## config.mk

```make
export PLATFORM = asap7
export DESIGN_NAME = vending_machine_core
export DESIGN_NICKNAME = d
export VERILOG_FILES = /design/src/rtl/vending_machine_core.sv
export SDC_FILE = /design/constraint.sdc
export NUM_CORES = 1
export LEC_CHECK = 0
export BUFFER_PORTS_ARGS = -buffer_cell BUFx4_ASAP7_75t_R
export CORE_MARGIN = 0.5
export CORE_UTILIZATION = 60
export CORNER = TC
export DETAILED_ROUTE_END_ITERATION = 10
export PLACE_DENSITY = 0.87
export REMOVE_ABC_BUFFERS = 1
export SKIP_LAST_GASP = 1
export SLEW_MARGIN = 40
export SYNTH_ARGS = -nofsm -noshare
export SYNTH_HDL_FRONTEND = slang
export SYNTH_SLANG_ARGS = --single-unit
```

## constraint.sdc

```tcl
# times in ps, capacitances in fF
create_clock -name clk -period 1880 [get_ports clk]
set_input_delay 94 -clock clk [delete_from_list [all_inputs] [get_ports clk]]
set_output_delay 94 -clock clk [all_outputs]
set_load 0.5 [all_outputs]
```

## src/rtl/vending_machine_core.sv

```systemverilog
// rtl/vending_machine_core.sv - N-slot vending controller with per-slot price/stock and coin-by-coin change
// Define VM_RESTOCK_EN to add the restock/restockIdx inputs that refill one slot to full.
module vending_machine_core #(
    parameter int NUM_SLOTS       = 9,
    parameter int CREDIT_W        = 12,
    parameter int MAX_CREDIT      = 1000,
    parameter int STOCK_W         = 4,
    parameter int INIT_STOCK      = 5,
    parameter int DISPENSE_CYCLES = 2
) (
    input  logic                          clk,
    input  logic                          rst_n,
    input  logic                          coinValid,
    input  logic [2:0]                    coinType,
    input  logic                          selValid,
    input  logic [3:0]                    selIdx,
    input  logic                          cancel,
    input  logic [NUM_SLOTS*CREDIT_W-1:0] priceFlat,
    input  logic                          changeReady,
`ifdef VM_RESTOCK_EN
    input  logic                          restock,
    input  logic [3:0]                    restockIdx,
`endif
    output logic [CREDIT_W-1:0]           credit,
    output logic                          dispense,
    output logic [3:0]                    dispIdx,
    output logic                          changeValid,
    output logic [2:0]                    changeCoin,
    output logic                          coinReject,
    output logic                          denyPulse,
    output logic [NUM_SLOTS-1:0]          gLED,
    output logic [NUM_SLOTS-1:0]          rLED
);
    localparam int CNT_W = (DISPENSE_CYCLES > 1) ? $clog2(DISPENSE_CYCLES) : 1;

    typedef enum logic [1:0] {S_IDLE, S_DISPENSE, S_CHANGE} state_t;

    state_t               r_state;
    logic [CREDIT_W-1:0]  r_credit;
    logic [STOCK_W-1:0]   r_stock [NUM_SLOTS];
    logic [CNT_W-1:0]     r_disp_cnt;
    logic                 r_dispense;
    logic [3:0]           r_disp_idx;
    logic                 r_change_valid;
    logic [2:0]           r_change_coin;
    logic                 r_coin_reject;
    logic                 r_deny;

    logic [CREDIT_W-1:0]  w_price [NUM_SLOTS];
    logic [CREDIT_W-1:0]  w_sel_price;
    logic [STOCK_W-1:0]   w_sel_stock;
    logic [31:0]          w_coin_sum;
    logic                 w_coin_ok;
    logic                 w_sel_ok;
    logic                 w_restock_block;
    logic                 w_go_change;
    logic [CREDIT_W-1:0]  w_change_rem;
    logic [CREDIT_W-1:0]  w_chg_val;

    function automatic logic [31:0] coin_value(input logic [2:0] code);
        case (code)
            3'd0:    return 32'd5;
            3'd1:    return 32'd10;
            3'd2:    return 32'd25;
            3'd3:    return 32'd50;
            3'd4:    return 32'd100;
            3'd5:    return 32'd500;
            default: return 32'd0;
        endcase
    endfunction

    function automatic logic [2:0] largest_coin(input logic [31:0] v);
        if (v >= 32'd500)      return 3'd5;
        else if (v >= 32'd100) return 3'd4;
        else if (v >= 32'd50)  return 3'd3;
        else if (v >= 32'd25)  return 3'd2;
        else if (v >= 32'd10)  return 3'd1;
        else                   return 3'd0;
    endfunction

    always_comb begin
        w_sel_price = '0;
        w_sel_stock = '0;
        for (int i = 0; i < NUM_SLOTS; i++) begin
            w_price[i] = priceFlat[i*CREDIT_W +: CREDIT_W];
            gLED[i]    = (r_stock[i] != '0) && (w_price[i] != '0) && (r_credit >= w_price[i]);
            rLED[i]    = (r_stock[i] == '0) || (w_price[i] == '0);
            if (selIdx == 4'(i)) begin
                w_sel_price = w_price[i];
                w_sel_stock = r_stock[i];
            end
        end
    end

`ifdef VM_RESTOCK_EN
    assign w_restock_block = restock && (restockIdx == selIdx);
`else
    assign w_restock_block = 1'b0;
`endif

    // Out-of-range selections see price 0 from the lookup and are refused like disabled slots.
    assign w_coin_sum   = 32'(r_credit) + coin_value(coinType);
    assign w_coin_ok    = (coinType <= 3'd5) && (w_coin_sum <= 32'(MAX_CREDIT));
    assign w_sel_ok     = (w_sel_price != '0) && (w_sel_stock != '0) &&
                          (r_credit >= w_sel_price) && !w_restock_block;
    assign w_change_rem = r_credit - CREDIT_W'(coin_value(r_change_coin));
    assign w_chg_val    = (r_state == S_CHANGE) ? w_change_rem : r_credit;

    always_comb begin
        w_go_change = 1'b0;
        case (r_state)
            S_IDLE:     w_go_change = cancel && (r_credit != '0);
            S_DISPENSE: w_go_change = (r_disp_cnt == '0);
            S_CHANGE:   w_go_change = changeReady;
            default:    w_go_change = 1'b0;
        endcase
    end

    always_ff @(posedge clk or negedge rst_n) begin
        if (!rst_n) begin
            r_state        <= S_IDLE;
            r_credit       <= '0;
            r_disp_cnt     <= '0;
            r_dispense     <= 1'b0;
            r_disp_idx     <= '0;
            r_change_valid <= 1'b0;
            r_change_coin  <= '0;
            r_coin_reject  <= 1'b0;
            r_deny         <= 1'b0;
            for (int i = 0; i < NUM_SLOTS; i++) r_stock[i] <= STOCK_W'(INIT_STOCK);
        end else begin
            r_coin_reject <= 1'b0;
            r_deny        <= 1'b0;
            case (r_state)
                S_IDLE: begin
                    if (!cancel) begin
                        if (coinValid) begin
                            if (w_coin_ok) r_credit <= CREDIT_W'(w_coin_sum);
                            else           r_coin_reject <= 1'b1;
                        end else if (selValid) begin
                            if (w_sel_ok) begin
                                r_credit   <= r_credit - w_sel_price;
                                r_disp_idx <= selIdx;
                                r_dispense <= 1'b1;
                                r_disp_cnt <= CNT_W'(DISPENSE_CYCLES - 1);
                                r_state    <= S_DISPENSE;
                                for (int i = 0; i < NUM_SLOTS; i++)
                                    if (selIdx == 4'(i)) r_stock[i] <= r_stock[i] - STOCK_W'(1);
                            end else begin
                                r_deny <= 1'b1;
                            end
                        end
                    end
`ifdef VM_RESTOCK_EN
                    for (int i = 0; i < NUM_SLOTS; i++)
                        if (restock && (restockIdx == 4'(i))) r_stock[i] <= '1;
`endif
                end
                S_DISPENSE: begin
                    r_coin_reject <= coinValid;
                    if (r_disp_cnt == '0) r_dispense <= 1'b0;
                    else                  r_disp_cnt <= r_disp_cnt - CNT_W'(1);
                end
                S_CHANGE: r_coin_reject <= coinValid;
                default:  r_state <= S_IDLE;
            endcase
            // A residue below 5c cannot be paid out and is dropped when change ends.
            if (w_go_change) begin
                if (32'(w_chg_val) >= 32'd5) begin
                    r_state        <= S_CHANGE;
                    r_change_valid <= 1'b1;
                    r_change_coin  <= largest_coin(32'(w_chg_val));
                    r_credit       <= w_chg_val;
                end else begin
                    r_state        <= S_IDLE;
                    r_change_valid <= 1'b0;
                    r_credit       <= '0;
                end
            end
        end
    end

    assign credit      = r_credit;
    assign dispense    = r_dispense;
    assign dispIdx     = r_disp_idx;
    assign changeValid = r_change_valid;
    assign changeCoin  = r_change_coin;
    assign coinReject  = r_coin_reject;
    assign denyPulse   = r_deny;
endmodule

```

==> results of run 1 <==
flip-flops by register name, summed over array words and instances (netlist names):
| name | flops |
|---|---|
| r_state | 2 |
| dispIdx | 4 |
| changeCoin | 3 |
| dispense | 1 |
| coinReject | 1 |
| denyPulse | 1 |
| r_stock | 36 |
| credit | 12 |
| r_disp_cnt | 1 |
| changeValid | 1 |
cell families after synthesis:
kind of cell,share of synthesized area [%]
AND/OR/NAND/NOR,26.9
AO/OA/AOI/OAI,25.7
buffers and inverters,6.89
adder cells (fa/ha/maj),11.0
XOR/XNOR,8.92
flip-flops,20.6
other,0.0383
layout make-up:
| type | count | area [µm²] |
|---|---|---|
| Clock buffer | 14 | 1.88 |
| Multi-Input combinational cell | 727 | 82.8 |
| Tie cell | 62 | 2.71 |
| Clock inverter | 1 | 0.0875 |
| Timing Repair Buffer | 177 | 18.4 |
| Sequential cell | 62 | 23.5 |
| Inverter | 64 | 2.89 |
| Tap cell | 100 | 2.92 |
| Fill cell | 985 | 50.0 |
final timing paths:
kind	startpoint	endpoint	slack, ps	depth (start not counted)
worst max-delay path	credit[2]	credit[11]	1074	18
worst min-delay path	changeReady	r_state[1]	44	2
worst max register to register	credit[2]	credit[11]	1074	18
worst min register to register	changeValid	changeValid	56	1
max in group asynchronous	rst_n	r_stock[8]	1732	1
min in group asynchronous	rst_n	r_stock[23]	54	1
synth_stat cells (3+ instances only):
master	n
AND2x2	67
AND3x1	70
AND3x2	3
AND4x1	26
AND5x1	4
AO21x1	72
AO221x1	4
AO222x2	4
AO22x1	10
AO32x1	16
AOI211x1	5
AOI21x1	17
AOI221x1	7
AOI22x1	7
BUFx2	48
BUFx3	4
BUFx6f	7
DFFASRHQNx1	62
FAx1	11
INVx1	60
INVx2	3
MAJx2	79
NAND2x1	38
NAND3x1	4
NOR2x1	23
NOR3x1	5
OA211x2	27
OA21x2	44
OA222x2	3
OA22x2	8
OA31x2	8
OAI21x1	14
OR2x2	17
OR3x1	22
OR4x1	22
OR5x1	20
XNOR2x1	6
XNOR2x2	51
XOR2x2	6
cells in the final DEF (no fill, tap or decap), types with 5 or more instances in the layout:
| master | count |
|---|---|
| NOR3x1 | 5 |
| AOI22x1 | 7 |
| XNOR2x1 | 6 |
| NAND2x1 | 38 |
| AO32x1 | 16 |
| BUFx4 | 170 |
| TIEHIx1 | 62 |
| DFFASRHQNx1 | 62 |
| INVx1 | 60 |
| AOI221x1 | 7 |
| AND4x1 | 26 |
| FAx1 | 11 |
| OA21x2 | 44 |
| OR2x2 | 17 |
| BUFx3 | 5 |
| OA211x2 | 27 |
| OR3x1 | 22 |
| OR4x1 | 22 |
| AO21x1 | 72 |
| OA31x2 | 8 |
| AOI21x1 | 17 |
| MAJx2 | 79 |
| OAI21x1 | 14 |
| BUFx6f | 8 |
| OR5x1 | 20 |
| AOI211x1 | 5 |
| XOR2x2 | 6 |
| XNOR2x2 | 51 |
| OA22x2 | 8 |
| AND2x2 | 67 |
| AND3x1 | 70 |
| NOR2x1 | 23 |
| AO22x1 | 10 |
metal layers:
metal	routed length [µm]	up-vias	GRT usage [%]
M3	1530	1216	34.5
M1	-	3654	-
M5	128	4	4.37
M7	0	-	0
M6	4	0	0
M4	588	194	6.04
M2	978	5480	43.0
report_power, final:
| group | internal (µW) | switching (µW) | total, µW | leakage [µW] |
|---|---|---|---|---|
| Combinational | 156 | 135 | 291 | 0.0951 |
| Clock | 19.0 | 14.0 | 33.0 | 0.00258 |
| Sequential | 47.8 | 16.7 | 64.5 | 0.0121 |
| Total | 223 | 166 | 389 | 0.110 |
per-stage QoR:
stage	utilization (%)	setup slack [ps]	power [µW]	hold WS (ps)	instances
3_5_place_dp	71.9	1080	353	57.2	1192
6_report	73.0	1074	389	44.1	1207
2_1_floorplan	-	1141	287	54.8	915
5_1_grt	73.0	1062	399	43.3	1207
4_1_cts	73.0	1086	385	44.9	1207
3_3_place_gp	71.1	1095	344	56.8	1181
==> results.toml, run 1 <==
[cts]
cts_buffer_depth = 2
cts-root-buf = "BUFx4"
cts_tree = "done"
clk_latency_ps = 63
ctsResizeCount = 0
cts_max_level = 3
postCtsHoldBufs = 0
cts_buffers = 9
cts_setup_buffers = 0
clkSinkCount = 62
clk_pin_slew_worst_paths_ps = 23

[sta]
min_period_ps = 806
final.setup_skew_ps = 5.56
finalHoldViolations = 0
min_period_over_period_pct = 42.9
clock.fmax_mhz = 1240
maxSlewViolCount = 0
rsz0062_at_grt = "false"
setup_violations = 0
tns_ps = 0
worst_pin_slew_ps = 180
max_slew_margin_pct = 43.6

[floorplan]
die_area_um2 = 219
io_pins = 162
dieHeight_um = 14.8
coreArea_um2 = 185
fp-row-count = 50
dieWidth_um = 14.8
initial_utilization_pct = 61.7

[status]
outcome = "completed"

[yosys]
syn_inst = 914
yosysUniqueCellTypes = 49
synthTopCellsByArea = "DFFASRHQNx1, MAJx2, XNOR2x2"
yosys_warnings = 1
avgSynthCellArea_um2 = 0.125
ys_seq_area_share_pct = 20.6
synth_top_area_cell = "DFFASRHQNx1"
synth_top_area_share_pct = 20.6
synthArstFlopShare_pct = 100
synth_ff_type = "DFFASRHQNx1"
ys_ff_latch = 62
netlist_area_um2 = 114

[power_and_ir_drop]
power_density_nw_per_um2 = 2880
p_leak_uw = 0.110
ir_drop_mv = 1.01

[final_layout]
num-nets-final = 1235
stdcell_area_um2 = 135
antenna_cells = 0
area_growth_syn_to_layout_pct = 18.3
final_layout_size_suffix_gt1_share_pct = 46.9

[setup_path]
path_cells = "INVx1 -> FAx1 -> INVx1 -> FAx1 -> OA21x2 -> OA222x2 -> OA21x2 -> OA21x2 -> AOI21x1 -> FAx1 -> XNOR2x2 -> OR4x1 -> OR3x1 -> OA211x2 -> AO21x1 -> OR2x2 -> NAND2x1 -> OA211x2"
crit_buf_inv = 2
crit_family = "compound AO/OA/AOI/OAI gates"
arrival_ps = 852
max_stage_delay_ps = 131
cp_slowest_cell = "DFFASRHQNx1"
crit_required_ps = 1925
criticalPathCategory = "flop to flop"
startpoint_type = "flop"
end_kind = "flop"
worst-path-max-fanout = 17

[global_routing]
grt_usage_pct = 18.0
grt_pass1_wl_um = 4890
grt_pass1_vias = 9279
grt_max_degree = 63
grt_overflow_total = 0

[detailed_routing]
drc_errors = 0
vias = 10500
drtIter0Drc = 178
wl_um = 3230
dr.pass1.iters = 4
via_per_inst = 8.74
wire_per_inst_um = 2.68
ant_nets = 0

[placement]
dp_hpwl_um = 2540
io_buffers = 161
gp_congestion = 0.646
postPlaceCellArea_um2 = 133

[worst_hold_path]
hold_path.class = "primary input to flop"

[run]
drv_cap = 0
(Power assumes the default switching activity.)
==> run 2, diff against run 1 <==
- CORE_UTILIZATION: 60 -> 53
- PLACE_DENSITY: 0.87 -> 0.82
- clock period: 1880 -> 722 ps (I/O delays scaled with it)
==> run 2 against run 1 <==
  * Clock power is 150% higher
  * First-iteration DRC count rose by 65%
  * Total power grew to 2.6 times the previous value
  * Hold slack lost 30 ps
  * Sequential share of layout area shrank 0.13 points
  * Global-route usage fell by 2.1 points
  * Critical path type unchanged
  * Critical endpoint is now credit[0]
==> results.toml, run 2 (same netlist as run 1, synthesis figures left out) <==
[floorplan]
die_area_um2 = 246
dieWidth_um = 15.7
io_pins = 162
dieHeight_um = 15.7
initial_utilization_pct = 53.5
fp-row-count = 54
coreArea_um2 = 213

[final_layout]
fin_cells = 1228
largest_register_ffs = 36
area_growth_syn_to_layout_pct = 19.3
num-nets-final = 1247
final_common_cell = "BUFx4"
top_register = "r_stock"
layout_common_cells = "BUFx4, MAJx2, AO21x1"
antenna_cells = 0
final_layout_size_suffix_gt1_share_pct = 47.5
post-route-util_pct = 63.9

[detailed_routing]
dr.pass1.iters = 4
drc_errors = 0
ant_nets = 0
wire_per_inst_um = 2.64
via_per_inst = 8.56
vias = 10500
drtIter0Drc = 294
wl_um = 3240

[cts]
cts_buffers = 9
cts-root-buf = "BUFx4"
clk_pin_slew_worst_paths_ps = 24
clk_latency_ps = 64
cts_buffer_depth = 2
cts_max_level = 3
cts_tree = "done"
clkSinkCount = 62

[sta]
final.setup_skew_ps = 5.88
finalHoldViolations = 0
maxSlewViolCount = 0
fin_hold_ws_ps = 14.4
clock.fmax_mhz = 1460
setup_violations = 0
worst_pin_slew_ps = 125
min_period_over_period_pct = 95.2
rsz0062_at_grt = "false"
tns_ps = 0
max_slew_margin_pct = 61.1
min_period_ps = 687

[placement]
place_inst = 1206
gp_congestion = 0.654
io_buffers = 161
dp_hpwl_um = 2550

[setup_path]
criticalPathCategory = "flop to flop"
path_cells = "AND2x2 -> FAx1 -> INVx1 -> FAx1 -> FAx1 -> AO21x1 -> AO32x1 -> AOI221x1 -> AOI211x1 -> OA21x2 -> OA21x2 -> XNOR2x2 -> AND4x1 -> AO21x1 -> OA222x2 -> AOI21x1"
crit_start = "changeCoin[2]"
cp_slowest_cell = "DFFASRHQNx1"
crit_required_ps = 778
r2r-start = "changeCoin[2]"
end_kind = "flop"
arrival_ps = 743
startpoint_type = "flop"
crit_top_cell = "FAx1"
max_stage_delay_ps = 95
worst-path-max-fanout = 11

[global_routing]
grt_pass1_vias = 9357
grt_max_degree = 63
grt_usage_pct = 15.9
grt_pass1_wl_um = 4930
grt_overflow_total = 0

[power_and_ir_drop]
p_leak_uw = 0.110
power_density_nw_per_um2 = 7370
ir_drop_mv = 2.64

[worst_hold_path]
hold_start = "selIdx[1]"
hold_path.class = "primary input to flop"

[status]
outcome = "completed"

[run]
drv_cap = 0
-- run 2: cell types whose count changed in the layout (fill, tap and decap cells not counted) --
cell / previous run / this run
INVx4: 2 / 3
BUFx6f: 8 / 1
BUFx16f: 0 / 2
BUFx4f: 3 / 0
INVx3: 0 / 2
BUFx8: 2 / 1
BUFx2: 0 / 4
BUFx10: 3 / 2
BUFx3: 5 / 21
-- run 2: worst paths after layout --
kind | end | slack [ps] | cells past startpoint
min in group asynchronous | denyPulse | 21 | 4
hold reg to reg | dispIdx[3] | 56 | 1
max in group asynchronous | r_stock[28] | 618 | 5
hold / removal | dispIdx[1] | 14 | 2
setup / recovery | credit[0] | 35 | 16
setup reg to reg | credit[0] | 35 | 16
-- run 2: metrics by stage --
step                worst slack, ps  power, µW  cell area, µm²
CTS                            44.6        994             135
global placement               21.0        907             133
floorplan                     -17.2        747             112
detailed placement             8.89        914             133
global route                   15.6       1030             136
finish                         34.9       1000             136
-- run 2: final cells by class --
| type | instances | area, µm² |
|---|---|---|
| timing repair buffer | 189 | 19.3 |
| fill | 1145 | 77.1 |
| tap | 108 | 3.15 |
| tie | 62 | 2.71 |
| clock buffer | 12 | 1.50 |
| inverter | 64 | 2.89 |
| sequential | 62 | 23.5 |
| multi-input combinational | 727 | 82.8 |
| clock inverter | 4 | 0.321 |
-- run 2: what timing repair did --
action                                  CTS  global route
resized for setup                         0             0
hold endpoints to repair                  1            30
setup buffers                             0             0
endpoints found under the setup margin    0             0
hold buffers                              2             2
-- run 2: routing by layer --
layer,wire [µm],vias up,track usage (%)
M6,3,0,0
M7,0,-,0
M3,1520,1095,30.9
M5,128,6,3.94
M2,1040,5568,37.9
M1,-,3679,-
M4,547,167,4.88
-- run 2: power breakdown --
group,internal [µW],switching [µW],total (µW)
logic,405,366,771
registers,124,27.8,152
clock network,40.9,40.4,81.2
total,570,434,1000
-- run 2: critical path, delay by kind of cell (launching register included) --
family,cells,cell delay (ps)
flops,1,95
buf+inv,1,19
xor+xnor,1,33
compound gates,9,315
simple gates,2,84
fa+ha+maj,3,130
==> run 3, diff against run 2 <==
- CTS_BUF_LIST: not set -> BUFx4_ASAP7_75t_R
- PLACE_DENSITY: 0.82 -> 0.87
==> run 3 against run 2 <==
  * Sequential share of layout area is essentially flat
  * Count of clock-buffer cells in the layout shrank 3
  * Maximum frequency grew 0.49%
  * Register-to-register slack gained 3 ps
  * Via count grew 1.4%
  * Cell area is essentially flat
  * First-iteration DRC count shrank 11%
  * Wire length grew 0.93%
  * Die area is the same
  * Total power shrank 0.35%
  * Combinational power is essentially flat
  * Sequential power is essentially flat
  * Largest cell class unchanged
  * Highest routed layer unchanged
==> results.toml, run 3 (same netlist as run 1, synthesis figures left out) <==
[cts]
clk_pin_slew_worst_paths_ps = 27
cts_tree = "done"
cts-root-buf = "BUFx4"
cts_setup_buffers = 0
cts_buffers = 9
cts_buffer_depth = 2
cts_max_level = 3
clk_latency_ps = 65
clkSinkCount = 62

[floorplan]
initial_utilization_pct = 53.5
dieWidth_um = 15.7
dieHeight_um = 15.7
fp-row-count = 54
die_area_um2 = 246
io_pins = 162
coreArea_um2 = 213

[power_and_ir_drop]
p_leak_uw = 0.110
switching_power_uw = 441
p_int_uw = 559
p_seq_share_pct = 15.2
ir_drop_mv = 2.72
power_density_nw_per_um2 = 7340
pwr-share-comb_pct = 77.4
p_clk_share_pct = 7.4
swShare_pct = 44.1

[setup_path]
timing.rr.end = "credit[0]"
worst-path-max-fanout = 11
max_stage_delay_ps = 95
crit_buf_inv = 1
startpoint_type = "flop"
r2r_slack_ps = 38
cp_slowest_cell = "DFFASRHQNx1"
reg2reg_depth = 16
criticalPathCategory = "flop to flop"
end_kind = "flop"
crit_family = "compound AO/OA/AOI/OAI gates"
crit_required_ps = 779
path_cells = "AND2x2 -> FAx1 -> INVx1 -> FAx1 -> FAx1 -> AO21x1 -> AO32x1 -> AOI221x1 -> AOI211x1 -> OA21x2 -> OA21x2 -> XNOR2x2 -> AND4x1 -> AO21x1 -> OA222x2 -> AOI21x1"
arrival_ps = 741
r2r-start = "changeCoin[2]"
crit_top_cell = "FAx1"

[final_layout]
final_layout_size_suffix_gt1_share_pct = 47.5
antenna_cells = 0
post-route-util_pct = 63.9
layout_common_cells = "BUFx4, MAJx2, AO21x1"
stdcell_area_um2 = 136
area_growth_syn_to_layout_pct = 19.4
top_register = "r_stock"
final_common_cell = "BUFx4"
largest_register_ffs = 36
n_fill_cell = 1127
num-nets-final = 1247

[detailed_routing]
drc_errors = 0
dr.pass1.iters = 4
via_per_inst = 8.68
vias = 10700
wl_um = 3270
ant_nets = 0
wire_per_inst_um = 2.66
drtIter0Drc = 263

[sta]
min_period_ps = 684
worst_slack_ps = 38.2
rsz0062_at_grt = "false"
clock.fmax_mhz = 1460
min_period_over_period_pct = 94.7
maxSlewViolCount = 0
finalHoldViolations = 0
final.setup_skew_ps = 5.58
max_slew_margin_pct = 62.3
setup_violations = 0
worst_pin_slew_ps = 121

[global_routing]
grt_max_degree = 63
grt_overflow_total = 0
grt_pass1_vias = 9654
grt_pass1_wl_um = 4950
grt_usage_pct = 15.9

[placement]
dp_hpwl_um = 2560
postPlaceCellArea_um2 = 134
place_ws_ps = 4.97
io_buffers = 161
gp_congestion = 0.648

[run]
drv_cap = 0

[worst_hold_path]
hold_path.class = "primary input to async pin"

[status]
outcome = "completed"
-- run 3: cell types whose count changed in the layout (fill, tap and decap cells not counted) --
cell	delta
BUFx10	-2
BUFx3	-2
BUFx6f	+2
INVx6	+2
BUFx8	-1
CKINVDCx5p33	+1
INVx3	-1
INVx5	+1
-- run 3: layout make-up --
| class | instances | area [µm²] | area share (%) |
|---|---|---|---|
| clock buffer | 9 | 0.919 | 0.674 |
| clock inverter | 7 | 0.904 | 0.663 |
| inverter | 64 | 2.89 | 2.12 |
| multi-input combinational | 727 | 82.8 | 60.7 |
| sequential | 62 | 23.5 | 17.2 |
| tap | 108 | 3.15 | 2.31 |
| tie | 62 | 2.71 | 1.99 |
| timing repair buffer | 189 | 19.5 | 14.3 |
-- run 3: repair_timing --
action,CTS,global route
hold buffers,3,1
gates resized for setup,0,0
endpoints found under the setup margin,0,0
endpoints found under the hold margin,4,4
-- run 3: worst max-delay path by stage --
stage | start | end | cells after the start
global route | changeCoin[2] | credit[1] | 16
detailed placement | coinType[2] | credit[6] | 21
finish | changeCoin[2] | credit[0] | 16
CTS | changeCoin[2] | credit[1] | 16
global placement | coinType[2] | credit[6] | 21
floorplan | credit[1] | credit[6] | 18
-- run 3: worst register-to-register path: stages, from the launching register on --
cell	delay, ps
DFFASRHQNx1	95
AND2x2	44
FAx1	25
INVx1	19
FAx1	57
FAx1	52
AO21x1	31
AO32x1	32
AOI221x1	34
AOI211x1	30
OA21x2	28
OA21x2	24
XNOR2x2	33
AND4x1	40
AO21x1	65
OA222x2	56
AOI21x1	10
-- run 3: power by group through the flow --
stage,combinational (µW),sequential (µW),clock (µW)
finish,774,152,74.4
floorplan,556,191,0
global route,798,154,77.6
CTS,764,152,74.3
global placement,747,159,0
detailed placement,762,154,0
-- run 3: metal layers --
metal / routed length, µm / track usage, %
M2: 966 / 35.8
M3: 1560 / 32.0
M4: 592 / 5.67
M5: 149 / 4.21
M6: 1 / 0
M7: 0 / 0
-- run 3: metrics by stage --
stage	setup TNS, ps	hold WS, ps	total power, µW	std cells
after floorplan	-33.4	9.43	747	915
after global placement	0	55.5	906	1204
after detailed placement	0	55.9	916	1206
after CTS	0	12.9	990	1225
after global routing	0	12.7	1030	1228
final	0	14.7	1000	1228
